[config.mk]
export PLATFORM = ihp-sg13g2
export DESIGN_NAME = div_rr_scheduler_flat
export DESIGN_NICKNAME = d
export VERILOG_FILES = /design/src/rtl/div_sched_pkg.sv /design/src/rtl/div_rr_scheduler_if.sv /design/src/rtl/div_iter_core.sv /design/src/rtl/div_rr_scheduler.sv /design/src/flat_wrapper.sv
export SDC_FILE = /design/constraint.sdc
export NUM_CORES = 1
export LEC_CHECK = 0
export BUFFER_PORTS_ARGS = -buffer_cell sg13g2_buf_4
export CAP_MARGIN = 15
export CORE_MARGIN = 30
export CORE_UTILIZATION = 59
export CTS_CLUSTER_SIZE = 8
export DETAILED_ROUTE_END_ITERATION = 7
export PLACE_DENSITY = 0.86
export SKIP_CTS_REPAIR_TIMING = 1
export SLEW_MARGIN = 15
export SYNTH_ARGS = -nofsm -noshare
export SYNTH_HDL_FRONTEND = slang
export SYNTH_SLANG_ARGS = --single-unit
[constraint.sdc]
create_clock -name clk -period 2.3 [get_ports clk]
set_input_delay 0.115 -clock clk [delete_from_list [all_inputs] [get_ports clk]]
set_output_delay 0.115 -clock clk [all_outputs]
set_load 0.01 [all_outputs]
[src/rtl/div_sched_pkg.sv]
// div_sched_pkg: shared state encoding and constants for the round-robin divider scheduler
package div_sched_pkg;
  typedef enum logic [1:0] {IDLE, CALC, DONE} state_t;
  localparam int DEF_WIDTH = 4;
  localparam logic DBZ_FILL = 1'b1;
  function automatic int wrap_add(int a, int b, int n);
    return (a + b) % n;
  endfunction
endpackage

[src/rtl/div_rr_scheduler_if.sv]
// div_rr_scheduler_if: request and response channels between requesters/consumer and the scheduler
interface div_rr_scheduler_if #(
  parameter int WIDTH = div_sched_pkg::DEF_WIDTH,
  parameter int N_REQ = 2,
  parameter int ID_W  = $clog2(N_REQ)
) ();
  logic [N_REQ-1:0]       req_valid;
  logic [N_REQ-1:0]       req_ready;
  logic [N_REQ*WIDTH-1:0] req_dividend;
  logic [N_REQ*WIDTH-1:0] req_divisor;
  logic                   rsp_valid;
  logic                   rsp_ready;
  logic [ID_W-1:0]        rsp_id;
  logic [WIDTH-1:0]       rsp_quotient;
  logic [WIDTH-1:0]       rsp_remainder;
  logic                   rsp_dbz;
  logic                   busy;
  modport master (
    output req_valid, req_dividend, req_divisor, rsp_ready,
    input  req_ready, rsp_valid, rsp_id, rsp_quotient, rsp_remainder, rsp_dbz, busy
  );
  modport slave (
    input  req_valid, req_dividend, req_divisor, rsp_ready,
    output req_ready, rsp_valid, rsp_id, rsp_quotient, rsp_remainder, rsp_dbz, busy
  );
endinterface

[src/rtl/div_iter_core.sv]
// div_iter_core: restoring unsigned divider, one quotient bit per cycle, MSB first
module div_iter_core
  import div_sched_pkg::*;
#(
  parameter int WIDTH = DEF_WIDTH
) (
  input  logic             clk,
  input  logic             rst,
  input  logic             start,
  input  logic [WIDTH-1:0] dividend,
  input  logic [WIDTH-1:0] divisor,
  output logic             done,
  output logic [WIDTH-1:0] quotient,
  output logic [WIDTH-1:0] remainder
);
  localparam int CW = $clog2(WIDTH + 1);
  logic [CW-1:0]    r_cnt;
  logic [WIDTH-1:0] r_rem;
  logic [WIDTH-1:0] r_q;
  logic [WIDTH-1:0] r_d;
  logic [WIDTH:0]   w_sh;
  logic             w_ge;
  // dividend bits shift out of r_q's top while quotient bits enter at the bottom
  assign w_sh = {r_rem, r_q[WIDTH-1]};
  assign w_ge = w_sh >= {1'b0, r_d};
  always_ff @(posedge clk) begin
    if (rst) begin
      r_cnt <= '0;
      r_rem <= '0;
      r_q   <= '0;
      r_d   <= '0;
    end else if (start) begin
      r_cnt <= CW'(WIDTH);
      r_rem <= '0;
      r_q   <= dividend;
      r_d   <= divisor;
    end else if (r_cnt != '0) begin
      r_cnt <= r_cnt - 1'b1;
      r_rem <= w_ge ? WIDTH'(w_sh - {1'b0, r_d}) : w_sh[WIDTH-1:0];
      r_q   <= {r_q[WIDTH-2:0], w_ge};
    end
  end
  assign done      = r_cnt == CW'(1);
  assign quotient  = r_q;
  assign remainder = r_rem;
endmodule

[src/rtl/div_rr_scheduler.sv]
// div_rr_scheduler: round-robin arbitration of N_REQ requesters onto one shared iterative divider
module div_rr_scheduler
  import div_sched_pkg::*;
#(
  parameter int WIDTH = DEF_WIDTH,
  parameter int N_REQ = 2,
  parameter int ID_W  = $clog2(N_REQ)
) (
  input  logic clk,
  input  logic rst,
  div_rr_scheduler_if.slave bus
);
  state_t           r_state;
  logic [ID_W-1:0]  r_ptr;
  logic [ID_W-1:0]  r_id;
  logic             r_dbz;
  logic             r_rsp_valid;
  logic             r_busy;
  logic [ID_W-1:0]  w_grant;
  logic             w_any;
  logic             w_hs;
  logic             w_dz;
  logic             w_done;
  logic [WIDTH-1:0] w_dividend;
  logic [WIDTH-1:0] w_divisor;
  logic [WIDTH-1:0] w_q;
  logic [WIDTH-1:0] w_r;
  // scan downward so the nearest valid requester at or above the pointer wins
  always_comb begin
    w_grant = r_ptr;
    w_any   = 1'b0;
    for (int i = N_REQ - 1; i >= 0; i--)
      if (bus.req_valid[wrap_add(int'(r_ptr), i, N_REQ)]) begin
        w_grant = ID_W'(wrap_add(int'(r_ptr), i, N_REQ));
        w_any   = 1'b1;
      end
  end
  assign w_hs          = !rst && r_state == IDLE && w_any;
  assign bus.req_ready = w_hs ? N_REQ'(1) << w_grant : '0;
  assign w_dividend    = bus.req_dividend[w_grant*WIDTH +: WIDTH];
  assign w_divisor     = bus.req_divisor[w_grant*WIDTH +: WIDTH];
  assign w_dz          = w_divisor == '0;
  div_iter_core #(.WIDTH(WIDTH)) u_core (
    .clk       (clk),
    .rst       (rst),
    .start     (w_hs && !w_dz),
    .dividend  (w_dividend),
    .divisor   (w_divisor),
    .done      (w_done),
    .quotient  (w_q),
    .remainder (w_r)
  );
  always_ff @(posedge clk) begin
    if (rst) begin
      r_state     <= IDLE;
      r_ptr       <= '0;
      r_id        <= '0;
      r_dbz       <= 1'b0;
      r_rsp_valid <= 1'b0;
      r_busy      <= 1'b0;
    end else begin
      case (r_state)
        IDLE: if (w_hs) begin
          r_id        <= w_grant;
          r_dbz       <= w_dz;
          r_busy      <= 1'b1;
          r_rsp_valid <= w_dz;
          r_state     <= w_dz ? DONE : CALC;
        end
        CALC: if (w_done) begin
          r_rsp_valid <= 1'b1;
          r_state     <= DONE;
        end
        DONE: if (bus.rsp_ready) begin
          r_rsp_valid <= 1'b0;
          r_busy      <= 1'b0;
          r_ptr       <= r_id == ID_W'(N_REQ - 1) ? '0 : r_id + 1'b1;
          r_state     <= IDLE;
        end
        default: r_state <= IDLE;
      endcase
    end
  end
  // results live in the core; a zero divisor masks them with the all-ones fill
  assign bus.rsp_valid     = r_rsp_valid;
  assign bus.rsp_id        = r_id;
  assign bus.rsp_dbz       = r_dbz;
  assign bus.busy          = r_busy;
  assign bus.rsp_quotient  = r_dbz ? {WIDTH{DBZ_FILL}} : w_q;
  assign bus.rsp_remainder = r_dbz ? {WIDTH{DBZ_FILL}} : w_r;
endmodule

[src/flat_wrapper.sv]
// flat-port wrapper written by rule: the top's interface ports become plain ports
module div_rr_scheduler_flat import div_sched_pkg::*;
#(
  parameter int WIDTH = DEF_WIDTH,
  parameter int N_REQ = 2,
  parameter int ID_W  = $clog2(N_REQ)
)
  (clk, rst, bus_req_valid, bus_req_dividend, bus_req_divisor, bus_rsp_ready, bus_req_ready, bus_rsp_valid, bus_rsp_id, bus_rsp_quotient, bus_rsp_remainder, bus_rsp_dbz, bus_busy);
  div_rr_scheduler_if #(.WIDTH(WIDTH), .N_REQ(N_REQ), .ID_W(ID_W)) bus_i ();
  input  logic clk;
  input  logic rst;
  input wire logic [$bits(bus_i.req_valid)-1:0] bus_req_valid;
  input wire logic [$bits(bus_i.req_dividend)-1:0] bus_req_dividend;
  input wire logic [$bits(bus_i.req_divisor)-1:0] bus_req_divisor;
  input wire logic [$bits(bus_i.rsp_ready)-1:0] bus_rsp_ready;
  output wire logic [$bits(bus_i.req_ready)-1:0] bus_req_ready;
  output wire logic [$bits(bus_i.rsp_valid)-1:0] bus_rsp_valid;
  output wire logic [$bits(bus_i.rsp_id)-1:0] bus_rsp_id;
  output wire logic [$bits(bus_i.rsp_quotient)-1:0] bus_rsp_quotient;
  output wire logic [$bits(bus_i.rsp_remainder)-1:0] bus_rsp_remainder;
  output wire logic [$bits(bus_i.rsp_dbz)-1:0] bus_rsp_dbz;
  output wire logic [$bits(bus_i.busy)-1:0] bus_busy;
  assign bus_i.req_valid = bus_req_valid;
  assign bus_i.req_dividend = bus_req_dividend;
  assign bus_i.req_divisor = bus_req_divisor;
  assign bus_i.rsp_ready = bus_rsp_ready;
  assign bus_req_ready = bus_i.req_ready;
  assign bus_rsp_valid = bus_i.rsp_valid;
  assign bus_rsp_id = bus_i.rsp_id;
  assign bus_rsp_quotient = bus_i.rsp_quotient;
  assign bus_rsp_remainder = bus_i.rsp_remainder;
  assign bus_rsp_dbz = bus_i.rsp_dbz;
  assign bus_busy = bus_i.busy;
  div_rr_scheduler #(.WIDTH(WIDTH), .N_REQ(N_REQ), .ID_W(ID_W)) u_core (.clk(clk), .rst(rst), .bus(bus_i));
endmodule
[ihp-sg13g2_excerpts/config.mk]
# From ihp-sg13g2/config.mk (excerpt)
# The design's config.mk overrides what is set with ?=.
export DONT_USE_CELLS += \
sg13g2_lgcp_1 \
sg13g2_sighold \
sg13g2_slgcp_1 \
sg13g2_dfrbp_2
export IO_PLACER_V ?= Metal2
export IO_PLACER_H ?= Metal3
export CORE_MARGIN ?= 17.5
export PLACE_DENSITY ?= 0.65
export MIN_ROUTING_LAYER    ?= Metal2
export MAX_ROUTING_LAYER    ?= Metal5
[ihp-sg13g2_excerpts/tech.lef]
# From ihp-sg13g2/lef/sg13g2_tech.lef (excerpt)
LAYER Metal2
  TYPE ROUTING ;
  DIRECTION VERTICAL ;
  PITCH 0.48 ;
  WIDTH 0.20 ;
END Metal2
LAYER Metal3
  TYPE ROUTING ;
  DIRECTION HORIZONTAL ;
  PITCH 0.42 ;
  WIDTH 0.20 ;
END Metal3
LAYER Metal4
  TYPE ROUTING ;
  DIRECTION VERTICAL ;
  PITCH 0.48 ;
  WIDTH 0.20 ;
END Metal4
LAYER Metal5
  TYPE ROUTING ;
  DIRECTION HORIZONTAL ;
  PITCH 0.42 ;
  WIDTH 0.20 ;
END Metal5
# From ihp-sg13g2/lef/sg13g2_stdcell.lef (excerpt)
SITE CoreSite
  CLASS CORE ;
  SIZE 0.48 BY 3.78 ;
END CoreSite
[ihp-sg13g2_excerpts/setRC.tcl]
# From ihp-sg13g2/setRC.tcl (excerpt)
# Resistance in kohm and capacitance in pF, per um of wire. Final timing uses extracted values instead.
set_layer_rc -layer Metal2 -resistance 2.53519E-03 -capacitance 1.69121E-04
set_layer_rc -layer Metal3 -resistance 1.54329E-03 -capacitance 1.82832E-04
set_layer_rc -layer Metal4 -resistance 6.31424E-04 -capacitance 1.66454E-04
set_layer_rc -layer Metal5 -resistance 6.84051E-04 -capacitance 8.57431E-05
set_wire_rc -signal -resistance 2.07259E-03 -capacitance 1.73072E-04
set_wire_rc -clock -resistance 2.48603E-03 -capacitance 1.44812E-04
[ihp-sg13g2_excerpts/cells.lib]
/* Parts of the Liberty data used for synthesis and timing (excerpt, values as in the source).
   Cells: for some kinds of gate, the type with the most total area after synthesis of run 1. It
   also covers part of the worst setup path after synthesis of run 1. Delay tables are given for
   some arcs of that path, cut to the rows and columns near its slews and loads. Everything else is
   left out. */
/* ihp-sg13g2/lib/sg13g2_stdcell_typ_1p20V_25C.lib */
library (sg13g2_stdcell_typ_1p20V_25C) {
  delay_model : table_lookup;
  capacitive_load_unit (1,pf);
  leakage_power_unit : "1pW";
  time_unit : "1ns";
  voltage_unit : "1V";
  nom_temperature : 25;
  nom_voltage : 1.2;
  operating_conditions (sg13g2_stdcell_typ_1p20V_25C) {
    process : 1;
    temperature : 25;
    voltage : 1.2;
  }
  lu_table_template (TIMING_DELAY_7x7ds1) {
    variable_1 : input_net_transition;
    variable_2 : total_output_net_capacitance;
  }
  cell (sg13g2_a21oi_1) {
    area : 9.072;
    pin (Y) {
      direction : "output";
      function : "!((A1*A2)+B1)";
      timing () {
        related_pin : "A2";
        timing_sense : negative_unate;
        timing_type : combinational;
        cell_rise (TIMING_DELAY_7x7ds1) {
          index_1 ("0.0186, 0.0966");
          index_2 ("0.001, 0.0234");
          values ( \
            "0.0549455, 0.186451", \
            "0.0831245, 0.219637" \
          );
        }
      }
    }
    pin (A1) {
      direction : "input";
      capacitance : 0.00301392;
      rise_capacitance : 0.00298592;
      fall_capacitance : 0.00304192;
    }
    pin (A2) {
      direction : "input";
      capacitance : 0.00304949;
      rise_capacitance : 0.00309582;
      fall_capacitance : 0.00300316;
    }
    pin (B1) {
      direction : "input";
      capacitance : 0.00287829;
      rise_capacitance : 0.0029488;
      fall_capacitance : 0.00280779;
    }
  }
  cell (sg13g2_buf_2) {
    area : 9.072;
    pin (X) {
      direction : "output";
      function : "A";
      timing () {
        related_pin : "A";
        timing_sense : positive_unate;
        timing_type : combinational;
        cell_rise (TIMING_DELAY_7x7ds1) {
          index_1 ("0.0966, 0.174");
          index_2 ("0.001, 0.0468");
          values ( \
            "0.0935084, 0.164723", \
            "0.117733, 0.190429" \
          );
        }
      }
    }
    pin (A) {
      direction : "input";
      capacitance : 0.00261926;
      rise_capacitance : 0.002663;
      fall_capacitance : 0.00257552;
    }
  }
  cell (sg13g2_dfrbpq_1) {
    area : 48.9888;
    cell_leakage_power : 510.516;
    pin (Q) {
      direction : "output";
      function : "IQ";
    }
    pin (CLK) {
      direction : "input";
      capacitance : 0.00276968;
      rise_capacitance : 0.00296935;
      fall_capacitance : 0.00253673;
    }
    pin (D) {
      direction : "input";
      capacitance : 0.00141962;
      rise_capacitance : 0.00140953;
      fall_capacitance : 0.00142972;
    }
    pin (RESET_B) {
      direction : "input";
      capacitance : 0.00508666;
      rise_capacitance : 0.00509659;
      fall_capacitance : 0.00507838;
    }
    ff (IQ,IQN) {
      clear : "RESET_B'";
      clocked_on : "CLK";
      next_state : "D";
    }
  }
  cell (sg13g2_mux2_1) {
    area : 18.144;
    cell_leakage_power : 246.339;
    pin (X) {
      direction : "output";
      function : "(!S*A0)+(S*A1)";
    }
    pin (A0) {
      direction : "input";
      capacitance : 0.00278055;
      rise_capacitance : 0.00282301;
      fall_capacitance : 0.00273808;
    }
    pin (A1) {
      direction : "input";
      capacitance : 0.00288461;
      rise_capacitance : 0.0029269;
      fall_capacitance : 0.00284232;
    }
    pin (S) {
      direction : "input";
      capacitance : 0.00505031;
      rise_capacitance : 0.00509659;
      fall_capacitance : 0.00500403;
    }
  }
  cell (sg13g2_nand3b_1) {
    area : 12.7008;
    pin (Y) {
      direction : "output";
      function : "!(!A_N*B*C)";
      timing () {
        related_pin : "A_N";
        timing_sense : positive_unate;
        timing_type : combinational;
        cell_rise (TIMING_DELAY_7x7ds1) {
          index_1 ("0.0186, 0.0966");
          index_2 ("0.001, 0.0234, 0.039");
          values ( \
            "0.0549079, 0.1195, 0.162832", \
            "0.088347, 0.153572, 0.19705" \
          );
        }
      }
    }
    pin (A_N) {
      direction : "input";
      capacitance : 0.00222256;
      rise_capacitance : 0.00225252;
      fall_capacitance : 0.00219259;
    }
    pin (B) {
      direction : "input";
      capacitance : 0.00297309;
      rise_capacitance : 0.00307879;
      fall_capacitance : 0.00286738;
    }
    pin (C) {
      direction : "input";
      capacitance : 0.00298984;
      rise_capacitance : 0.00311115;
      fall_capacitance : 0.00286853;
    }
  }
  cell (sg13g2_nor4_2) {
    area : 21.7728;
    pin (Y) {
      direction : "output";
      function : "!(A+B+C+D)";
      timing () {
        related_pin : "A";
        timing_sense : negative_unate;
        timing_type : combinational;
        cell_rise (TIMING_DELAY_7x7ds1) {
          index_1 ("0.0186, 0.0966");
          index_2 ("0.001, 0.0468");
          values ( \
            "0.111204, 0.386114", \
            "0.13666, 0.41212" \
          );
        }
      }
    }
    pin (A) {
      direction : "input";
      capacitance : 0.00575888;
      rise_capacitance : 0.00569235;
      fall_capacitance : 0.0058254;
    }
    pin (B) {
      direction : "input";
      capacitance : 0.00571716;
      rise_capacitance : 0.00569981;
      fall_capacitance : 0.0057345;
    }
    pin (C) {
      direction : "input";
      capacitance : 0.00567206;
      rise_capacitance : 0.00570015;
      fall_capacitance : 0.00564397;
    }
    pin (D) {
      direction : "input";
      capacitance : 0.00553397;
      rise_capacitance : 0.00571868;
      fall_capacitance : 0.00534926;
    }
  }
  cell (sg13g2_o21ai_1) {
    area : 9.072;
    cell_leakage_power : 126.64;
    pin (Y) {
      direction : "output";
      function : "!((A1+A2)*B1)";
    }
    pin (A1) {
      direction : "input";
      capacitance : 0.00337155;
      rise_capacitance : 0.00346418;
      fall_capacitance : 0.00327892;
    }
    pin (A2) {
      direction : "input";
      capacitance : 0.0033406;
      rise_capacitance : 0.00352754;
      fall_capacitance : 0.00315366;
    }
    pin (B1) {
      direction : "input";
      capacitance : 0.00320963;
      rise_capacitance : 0.00329962;
      fall_capacitance : 0.00311964;
    }
  }
}
# == Word level (Yosys, flattened, before mapping) ==
# Cells that the tools add are included.
# word_totals
ff_bits,22
in_bits,21
word_cells,74
# classes
n_addsub,4
order_cmp,3
n_eq_ne,6
shifts,3
n_mux,29
n_bitwise,1
reduce_logical,17
# ops
op,n
two-way mux 4 bit,5
indexed part select 8 x 4 -> 4 bit,2
two-way mux 1 bit,14
two-way mux 2 bit,5
two-way mux 3 bit,2
case mux 2 bit (3 select lines),1
AND reduction 3 bit,2
nonzero test 3 bit,2
>= comparator 5 x 4 -> 1 bit,1
logical NOT 4 bit,1
"inequality test 2 bit, second input constant",2
AND reduction 2 bit,2
AND reduction 4 bit,1
nonzero test 2 bit,2
subtractor 4 bit,1
"== test 3 x 1 -> 1 bit, second input constant",1
logical AND 1 bit,3
"less-than comparator 2 x 3 -> 1 bit, second input constant",1
case mux 1 bit (3 select lines),1
"subtractor 3 x 1 -> 3 bit, second input constant",1
"adder 1 bit, second input constant",2
"== test 2 x 1 -> 1 bit, second input constant",1
"== test 2 bit, second input constant",1
logical NOT 1 bit,2
7 further kinds,7

# == Logic depth before layout (Yosys ltp) ==
# Gate-level depths: netlist of run 1.
# logic_depth
depth_word,12
mapped_depth,8
mapped_depth_nobuf,6

# == By module ==
# Synthesis of run 1 repeated with hierarchy kept, for this count alone.
# unflattened
cells_unflattened,178
hier_area_um2,2607.3
# modules_own_cells
mod,n_inst,cells_each,area_per_inst_um2
div_iter_core,1,116,1685.6
div_rr_scheduler,1,62,921.7

# == Worst setup path before layout of run 1 ==
# Ideal clock, no wire load.
# synth_timing
path_type,input -> register
startpoint,input bus_req_valid[1]
endpoint,register u_core.u_core.r_q[2] (netlist: u_core.u_core.quotient[2])
setup_ns,0.126
arrival_time_ns,1.025
required_ns,2.174
path_slack_ns,1.149
stages,8
path_cell_list,nand2b_1 -> a21oi_1 -> buf_4 -> mux2_1 -> nor4_2 -> buf_2 -> nand3b_1 -> a21oi_1
# synth_between
elab_chain_len,10
elab_cells_between_ends,17
cone_classes,shift: 2; mux: 10; reduce/logical: 5
# synth_rtl
item,line_no,source
"start, declared",flat_wrapper.sv:12,input wire logic [$bits(bus_i.req_valid)-1:0] bus_req_valid;
two-way mux 1 bit (not written as such) (3 in series),div_rr_scheduler.sv:33,"if (bus.req_valid[wrap_add(int'(r_ptr), i, N_REQ)]) begin"
two-way mux 1 bit (2 in series),div_rr_scheduler.sv:33,
indexed part select 8 x 4 -> 4 bit,div_rr_scheduler.sv:41,assign w_divisor = bus.req_divisor[w_grant*WIDTH +: WIDTH];
logical NOT 4 bit,div_rr_scheduler.sv:42,assign w_dz = w_divisor == '0;
logical NOT 1 bit,div_rr_scheduler.sv:46,".start (w_hs && !w_dz),"
logical AND 1 bit,div_rr_scheduler.sv:46,
two-way mux 4 bit / nonzero test 2 bit (equally long branches),n/a,
"end signal, assigned",div_iter_core.sv:35,r_q <= dividend;
"end signal, assigned",div_iter_core.sv:40,"r_q <= {r_q[WIDTH-2:0], w_ge};"
"end, declared",div_iter_core.sv:19,logic [WIDTH-1:0] r_q;
# Several ways; a longest one is shown, not always the timed one. The select of a mux whose other input is x is not followed.
# A chain may end at the register's enable or synchronous reset.

# == Worst setup path in the final report of run 1 ==
# layout_timing
startpoint,register u_core.r_ptr
endpoint,register u_core.u_core.r_d[2]
# layout_between
elab_chain_len,10
elab_cells_between_ends,15
cone_classes,add/sub: 1; shift: 1; mux: 9; reduce/logical: 4
# layout_rtl
item,line_no,source
"start, declared",div_rr_scheduler.sv:14,logic [ID_W-1:0] r_ptr;
"start signal, assigned",div_rr_scheduler.sv:77,r_ptr <= r_id == ID_W'(N_REQ - 1) ? '0 : r_id + 1'b1;
adder 1 bit,div_sched_pkg.sv:7,return (a + b) % n;
two-way mux 1 bit (not written as such) (3 in series),div_rr_scheduler.sv:33,
two-way mux 1 bit (2 in series),div_rr_scheduler.sv:33,
indexed part select 8 x 4 -> 4 bit,div_rr_scheduler.sv:41,
logical NOT 4 bit,div_rr_scheduler.sv:42,
logical NOT 1 bit,div_rr_scheduler.sv:46,
logical AND 1 bit,div_rr_scheduler.sv:46,
"end signal, assigned",div_iter_core.sv:36,r_d <= divisor;
"end, declared",div_iter_core.sv:20,logic [WIDTH-1:0] r_d;
# Several ways; a longest one is shown, not always the timed one. The select of a mux whose other input is x is not followed.

# == The excerpt's cells in the synthesized netlist of run 1 ==
# synth_cell_usage
cell,n,area_um2
dfrbpq_1,22,1077.8
mux2_1,11,199.6
o21ai_1,22,199.6
a21oi_1,17,154.2
nand3b_1,5,63.5
nor4_2,1,21.8
buf_2,1,9.1
other types (21),105,912.6
total,184,2638.1

# == Worst setup path after synthesis of run 1, arc by arc ==
# Ideal clock, no wire load.
# synth_path_start
path_type,input -> register
port_arrival_ns,0.1150
# synth_path_arcs
cell,arc,edge_in_out,input_transition_ns,fanout,load_pF,cell_delay_ns
nand2b_1,A_N -> Y,fall -> fall,0.0000,1,0.0030,0.0636
a21oi_1,A2 -> Y,fall -> rise,0.0329,1,0.0039,0.0770
buf_4,A -> X,rise -> rise,0.0601,10,0.0464,0.1304
mux2_1,S -> X,rise -> fall,0.0632,2,0.0087,0.1804
nor4_2,A -> Y,fall -> rise,0.0508,3,0.0084,0.1664
buf_2,A -> X,rise -> rise,0.1345,10,0.0301,0.1511
nand3b_1,A_N -> Y,rise -> rise,0.0743,1,0.0031,0.0849
a21oi_1,A2 -> Y,rise -> fall,0.0484,1,0.0014,0.0566
# synth_path_end
arrival_time_ns,1.0254
required_ns,2.1739
path_slack_ns,1.1485

==> run summary, run 1 <==
switching share of power -> 0.323
DRC -> 0
internal power -> 0.990 mW
pin count of the biggest net entering global routing -> 9
Critical Path RT -> 2.37 ns
first-pass GRT wire length -> 9450 um
max-fanout violation count -> 0
sequential cell fraction of total power -> 0.499
Worst Path Arrival -> 1.69 ns
Filler Cell Count -> 215
clk buf depth -> 2
worst-path maximum fanout -> 6
setup TNS -> 0 ns
fin. max-slew vios -> 0
Hold Path Origin -> bus_req_valid[1]
DRT iter0 DRCs -> 114
CTS H-tree depth -> 2
FF+latch count, synth -> 22
global route overflow -> 0
antenna violations before repair -> 0
routed wire length -> 6080 um
Synth top cells by count -> 22 x dfrbpq_1, 22 x o21ai_1, 21 x nand2_1
vias in the first global route -> 1466
Max-slew headroom -> 0.751
post-synthesis sequential area ratio -> 0.409
Layout Nets -> 267
share of cells above drive strength 1 -> 0.171
Area Overhead vs Synth -> 26.0%
clock power share -> 0.087
share of the synthesized area in the top cell type -> 0.409
Cell Rows -> 17
detailed-route wire length per cell -> 24.7 um
synth top area cells -> dfrbpq_1 41%, mux2_1 7.6%, o21ai_1 7.6%
Hold Violations, Final -> 0
crit end category -> register
RSZ-0062 raised after global routing -> no
final setup violation count -> 0
io pins -> 35
vias -> 1482
routability cong. -> 0.531
CP startpoint -> u_core.r_ptr$_SDFFE_PP0P_
P_sw -> 0.472 mW
ANT nets after route -> 0
Syn Area/Cell -> 14.3 um^2
Worst-path clk slew -> 0.07 ns
Static Leak -> 74.0 nW
Finished Core Util -> 0.781
Cell Pwr Density -> 440 nW/um^2
Yosys warning total -> 1
clock skew -> 0.00877 ns
Die Area -> 16100 um^2
status -> finished, final reports clean
vias per cell -> 6.02
r2r startpoint -> u_core.r_ptr$_SDFFE_PP0P_
worst vdd ir -> 0.00533 V
Worst-Skew Late Latency -> 0.21 ns
CTS tree -> built
Well Taps -> 0
Die Width -> 127 um
Num Clock Sinks -> 22
synth unique cells -> 28
startpoint types -> register
measured slew at the worst slew-check pin -> 0.624 ns
Post-Syn Area -> 2640 um^2
Core ar. -> 4260 um^2
# diodes -> 0
Root Buffer -> buf_2
Max-cap violations -> 0
top cell type by total area after synthesis -> dfrbpq_1
fin crit share -> 0.705
Initial Util -> 0.620
clock period minus worst slack -> 1.62 ns
HP Class -> in -> reg
Synth Instances -> 184
top_reg_cell synth -> dfrbpq_1
critical path class -> reg -> reg
CTS buffer count -> 5
Max Clk Rate -> 617 MHz
DIE HEIGHT -> 127 um
Comb pwr share -> 0.414
First-pass DRT Iterations -> 5
port bufs -> 34
post-DP HPWL -> 5110 um
gr usage total -> 0.0528
registers in the layout, indices dropped and copies added (netlist names):
signal and cells:
u_core.bus.rsp_id 1, u_core.r_ptr 1, u_core.bus.busy 1, u_core.u_core.remainder 4, u_core.u_core.r_d 4, u_core.r_state 2
u_core.bus.rsp_dbz 1, u_core.u_core.r_cnt 3, u_core.u_core.quotient 4, u_core.bus.rsp_valid 1
cell type report:
cell class / instances / area (um^2) / share of cell area
multi-input combinational: 142 / 1420 / 0.428
sequential: 22 / 1080 / 0.324
timing repair buffer: 40 / 537 / 0.162
tie: 22 / 160 / 0.0480
inverter: 13 / 70.8 / 0.0213
clock buffer: 5 / 45.4 / 0.0136
clock inverter: 2 / 10.9 / 0.00328
per-layer routing:
metal | wire [um] | GRT usage | share of wire | vias to the layer above
Metal1 | - | - | - | 749
Metal2 | 3320 | 0.139 | 0.55 | 660
Metal3 | 2460 | 0.0776 | 0.40 | 73
Metal4 | 303 | 0.00173 | 0.050 | 0
Metal5 | 0 | 0 | 0 | -
power by group through the flow:
stage / combinational, mW / sequential [mW] / clock [mW]
floorplan: 0.383 / 0.721 / 0
global placement: 0.573 / 0.735 / 0
detailed placement: 0.600 / 0.739 / 0
CTS: 0.604 / 0.729 / 0.131
global route: 0.667 / 0.738 / 0.144
finish: 0.606 / 0.729 / 0.127
through the flow:
stage               instance area (um^2)  std cells  worst slack, ns  total power, mW  hold slack, ns
finish                              3320        246            0.679             1.46           0.118
detailed placement                  3270        239            0.623             1.34           0.300
floorplan                           2790        205             1.15             1.10           0.224
CTS                                 3320        246            0.696             1.46           0.111
global route                        3320        246            0.553             1.55           0.101
global placement                    3270        239            0.742             1.31           0.293
placed cells by master (no fill, tap or decap), types with 3 or more instances in the layout:
cell type / n
a21oi_1: 17
buf_1: 6
buf_2: 5
buf_4: 34
dfrbpq_1: 22
inv_1: 15
mux2_1: 11
nand2_1: 21
nand2b_1: 11
nand3_1: 3
nand3b_1: 5
nor2_1: 12
nor2b_1: 7
nor3_1: 9
nor4_1: 5
o21ai_1: 22
or2_1: 5
tiehi: 22
logic make-up (layout without fill, tap and decap cells):
family / count (synthesis) / after routing / synth area share
AOI/OAI and AO/OA: 43 / 43 / 0.154
xor gates and xnor gates: 3 / 3 / 0.0165
buffers and inverters: 19 / 60 / 0.0495
DFF: 22 / 22 / 0.409
muxes: 11 / 11 / 0.0757
other: 1 / 22 / 0.00275
and+or+nand+nor: 85 / 85 / 0.293
worst max-delay path, stage by stage, from the launching register on:
cell and delay, ns:
dfrbpq_1 0.21, a21oi_1 0.23, mux2_1 0.25, nor4_2 0.27, o21ai_1 0.25, buf_1 0.18
o21ai_1 0.10
path summary, 6_finish.rpt:
path	slack [ns]	end	cells after the start
worst min-delay path	0.12	u_core.bus.rsp_id$_SDFFE_PP0P_	3
worst max-delay path	0.68	u_core.u_core.r_d[2]$_SDFFE_PP0P_	6
worst min register to register	0.31	u_core.bus.busy$_SDFFE_PP0P_	2
worst max register to register	0.68	u_core.u_core.r_d[2]$_SDFFE_PP0P_	6
Power figures use the tool's default switching activity.
==> run 2, diff against run 1 <==
CORE_UTILIZATION = 55   (was 59)
PLACE_DENSITY = 0.81   (was 0.86)
clock period = 1.55 ns   (was 2.3 ns; I/O delays follow)
==> run summary, run 2 (synthesized netlist as in run 1, its figures left out) <==
Die Area -> 16700 um^2
Cell Pwr Density -> 640 nW/um^2
crit end category -> register
Area Overhead vs Synth -> 27.9%
Hold Violations, Final -> 0
reg2reg end -> u_core.u_core.remainder[0]$_SDFFE_PP0P_
gr usage total -> 0.0503
measured slew at the worst slew-check pin -> 0.352 ns
Worst-path clk slew -> 0.07 ns
Worst Hold Depth -> 2
io pins -> 35
Core ar. -> 4670 um^2
post-DP HPWL -> 4930 um
Critical Path RT -> 1.62 ns
most frequent cells in the layout -> 34 x buf_4, 22 x o21ai_1, 22 x dfrbpq_1, 22 x tiehi, 21 x nand2_1
max-fanout violation count -> 0
# diodes -> 0
share of cells above drive strength 1 -> 0.171
Hold WS -> 0.0263 ns
pre-CTS WS -> 0.0975 ns
CP startpoint -> u_core.u_core.r_d[0]$_SDFFE_PP0P_
Worst-Skew Late Latency -> 0.20 ns
HP Class -> in -> reg
DRT iter0 DRCs -> 54
port bufs -> 34
RSZ-0062 raised after global routing -> no
Root Buffer -> buf_2
worst-path maximum fanout -> 7
fin. max-slew vios -> 0
Worst Path Arrival -> 1.46 ns
ANT nets after route -> 0
Max-cap violations -> 0
DIE HEIGHT -> 129 um
routed wire length -> 5780 um
Max Clk Rate -> 723 MHz
startpoint types -> register
clk buf depth -> 2
Initial Util -> 0.565
detailed-route wire length per cell -> 23.0 um
pin count of the biggest net entering global routing -> 9
final setup violation count -> 0
R2R setup slack -> 0.17 ns
status -> finished, final reports clean
Filler Cell Count -> 218
Post-Layout Cell Count -> 251
vias -> 1442
vias in the first global route -> 1466
DRC -> 0
Finished Core Util -> 0.723
fin crit share -> 0.892
global route overflow -> 0
setup TNS -> 0 ns
CTS tree -> built
r2r startpoint -> u_core.u_core.r_d[0]$_SDFFE_PP0P_
CTS buffer count -> 5
Layout Nets -> 272
critical path class -> reg -> reg
Num Clock Sinks -> 22
vias per cell -> 5.75
antenna violations before repair -> 0
worst vdd ir -> 0.00509 V
Final WS setup -> 0.167 ns
First-pass DRT Iterations -> 4
first-pass GRT wire length -> 9280 um
clock period minus worst slack -> 1.38 ns
clock skew -> 0.00301 ns
Static Leak -> 103 nW
dpl cells -> 243
path depth of the worst reg2reg path -> 6
Cell Rows -> 18
leading cell type in the layout, fill and taps excluded -> buf_4
CP endpoint -> u_core.u_core.remainder[0]$_SDFFE_PP0P_
routability cong. -> 0.587
Die Width -> 129 um
Max-slew headroom -> 0.860
CTS H-tree depth -> 2
Well Taps -> 0
-- run 2: cell count changes in the layout (fill, tap and decap cells not counted) --
| cell | previous run | this run |
|---|---|---|
| a21oi_1 | 17 | 16 |
| a21oi_2 | 0 | 1 |
| buf_1 | 6 | 10 |
| dlygate4sd3_1 | 0 | 1 |
-- run 2: worst max-delay path, cell delays in order (launching register included) --
cell,delay [ns]
dfrbpq_1,0.27
nand2b_1,0.09
a221oi_1,0.31
nor4_1,0.12
nor3_1,0.17
mux2_1,0.20
nor3_2,0.09
-- run 2: metrics by stage --
step	area, um^2	power [mW]
finish	3370	2.16
global route	3370	2.29
CTS	3350	2.17
detailed placement	3300	1.98
global placement	3300	1.95
floorplan	2790	1.64
-- run 2: report_power, final --
part | internal [mW] | switching, mW
logic | 0.432 | 0.457
clock network | 0.0685 | 0.120
registers | 0.976 | 0.107
total | 1.48 | 0.684
-- run 2: per-layer routing --
layer / up-vias / GRT usage / wire, um
Metal5: - / 0 / 0
Metal4: 0 / 0 / 215
Metal3: 49 / 0.0780 / 2490
Metal2: 630 / 0.129 / 3080
Metal1: 763 / - / -
-- run 2: area by class of cell --
| cell class | instances | area, um^2 | area share |
|---|---|---|---|
| Clock buffer | 5 | 45.4 | 0.0134 |
| Clock inverter | 2 | 10.9 | 0.00323 |
| Inverter | 13 | 70.8 | 0.0210 |
| Multi-Input combinational cell | 142 | 1430 | 0.423 |
| Sequential cell | 22 | 1080 | 0.319 |
| Tie cell | 22 | 160 | 0.0473 |
| Timing Repair Buffer | 45 | 582 | 0.173 |
-- run 2: how the worst min path moves through the flow --
stage                                              to  slack [ns]        startpoint
2_1_floorplan          u_core.bus.rsp_id$_SDFFE_PP0P_        0.19  bus_req_valid[1]
3_3_place_gp   u_core.u_core.quotient[2]$_SDFFE_PP0P_        0.23               rst
3_5_place_dp   u_core.u_core.quotient[3]$_SDFFE_PP0P_        0.23               rst
4_1_cts        u_core.u_core.quotient[3]$_SDFFE_PP0P_       0.009               rst
5_1_grt        u_core.u_core.quotient[2]$_SDFFE_PP0P_       0.002               rst
6_report       u_core.u_core.quotient[1]$_SDFFE_PP0P_        0.03               rst
==> run 3, diff against run 2 <==
PLACE_DENSITY = 0.82   (was 0.81)
==> run summary, run 3 (synthesized netlist as in run 1, its figures left out) <==
status -> finished, final reports clean
Die Width -> 129 um
Crit path largest cell delay -> 0.24 ns
switching share of power -> 0.321
io pins -> 35
Core ar. -> 4670 um^2
Post-Layout Cell Count -> 250
Worst Path Arrival -> 1.53 ns
Finished Core Util -> 0.718
ANT nets after route -> 0
Hold WS -> 0.0619 ns
CTS buffer count -> 5
fin. max-slew vios -> 0
clock period minus worst slack -> 1.43 ns
Comb pwr share -> 0.412
setup TNS -> 0 ns
P_sw -> 0.699 mW
routability cong. -> 0.526
vias -> 1457
share of cells above drive strength 1 -> 0.168
fin crit share -> 0.925
clk buf depth -> 2
DRC -> 0
final setup violation count -> 0
global route overflow -> 0
Hold Path Origin -> bus_req_valid[1]
startpoint types -> register
critical path class -> reg -> reg
fin area -> 3350 um^2
R2R setup slack -> 0.12 ns
HP Class -> in -> reg
vias in the first global route -> 1395
Num Clock Sinks -> 22
Static Leak -> 100 nW
routed wire length -> 5950 um
gr usage total -> 0.0511
dpl cells -> 243
Layout Nets -> 271
pin count of the biggest net entering global routing -> 9
CP startpoint -> u_core.r_ptr$_SDFFE_PP0P_
Max Clk Rate -> 698 MHz
RSZ-0062 raised after global routing -> no
Filler Cell Count -> 238
detailed-route wire length per cell -> 23.8 um
Hold Violations, Final -> 0
post-DP HPWL -> 4910 um
measured slew at the worst slew-check pin -> 0.400 ns
Placed Area -> 3300 um^2
Die Area -> 16700 um^2
CTS tree -> built
Max-slew headroom -> 0.841
leading cell type in the layout, fill and taps excluded -> buf_4
worst-path maximum fanout -> 8
DRT iter0 DRCs -> 113
clock power share -> 0.092
vias per cell -> 5.83
Area Overhead vs Synth -> 27.1%
worst vdd ir -> 0.00538 V
sequential cell fraction of total power -> 0.496
max-fanout violation count -> 0
CP Cell Sequence -> a21oi_1 -> mux2_1 -> nor4_2 -> buf_1 -> buf_1 -> nand3b_1 -> a21oi_1
Max-cap violations -> 0
First-pass DRT Iterations -> 4
DIE HEIGHT -> 129 um
Cell Rows -> 18
CTS H-tree depth -> 2
Worst-Skew Late Latency -> 0.21 ns
Critical Path RT -> 1.64 ns
clock skew -> 0.00301 ns
Root Buffer -> buf_2
Initial Util -> 0.565
most frequent cells in the layout -> 34 x buf_4, 22 x o21ai_1, 22 x dfrbpq_1, 22 x tiehi, 21 x nand2_1
# diodes -> 0
Well Taps -> 0
CP max stage cell -> mux2_1
antenna violations before repair -> 0
crit end category -> register
internal power -> 1.47 mW
Worst-path clk slew -> 0.07 ns
r2r startpoint -> u_core.r_ptr$_SDFFE_PP0P_
Cell Pwr Density -> 648 nW/um^2
port bufs -> 34
first-pass GRT wire length -> 9060 um
## run 3: critical path, delay by kind of cell (launching register included)
family                 cells  cell delay, ns
DFF                        1            0.21
and+or+nand+nor            2            0.27
buffers and inverters      2            0.31
AOI/OAI and AO/OA          2            0.29
muxes                      1            0.24
## run 3: power by group through the flow
stage	Clock (mW)	Combinational, mW	Sequential, mW
after global routing	0.225	0.982	1.09
after floorplan	0	0.568	1.07
after CTS	0.208	0.904	1.08
after global placement	0	0.864	1.09
after detailed placement	0	0.894	1.09
final	0.199	0.896	1.08
## run 3: final timing paths
| check | to | cells after the start |
|---|---|---|
| max | u_core.u_core.quotient[1]$_SDFFE_PP0P_ | 7 |
| min | u_core.bus.rsp_id$_SDFFE_PP0P_ | 3 |
| max reg2reg | u_core.u_core.quotient[1]$_SDFFE_PP0P_ | 7 |
| min reg2reg | u_core.bus.busy$_SDFFE_PP0P_ | 2 |
## run 3: area by class of cell
cell class                 instances  area, um^2  share of cell area
multi-input combinational        142        1420               0.424
timing repair buffer              44         566               0.169
inverter                          13        70.8              0.0211
sequential                        22        1080               0.321
tie                               22         160              0.0476
clock inverter                     2        10.9             0.00325
clock buffer                       5        45.4              0.0135
## run 3: per-layer routing
layer   vias up  GRT usage  routed length, um
Metal3       66     0.0692               2360
Metal4        0    0.00199                328
Metal2      631      0.142               3260
Metal1      760          -                  -
Metal5        -          0                  0
## run 3: stage by stage
stage               setup WS [ns]  power, mW
finish                      0.117       2.17
CTS                         0.124       2.19
detailed placement         0.0922       1.99
global route               0.0216       2.30
floorplan                   0.402       1.64
global placement            0.172       1.95
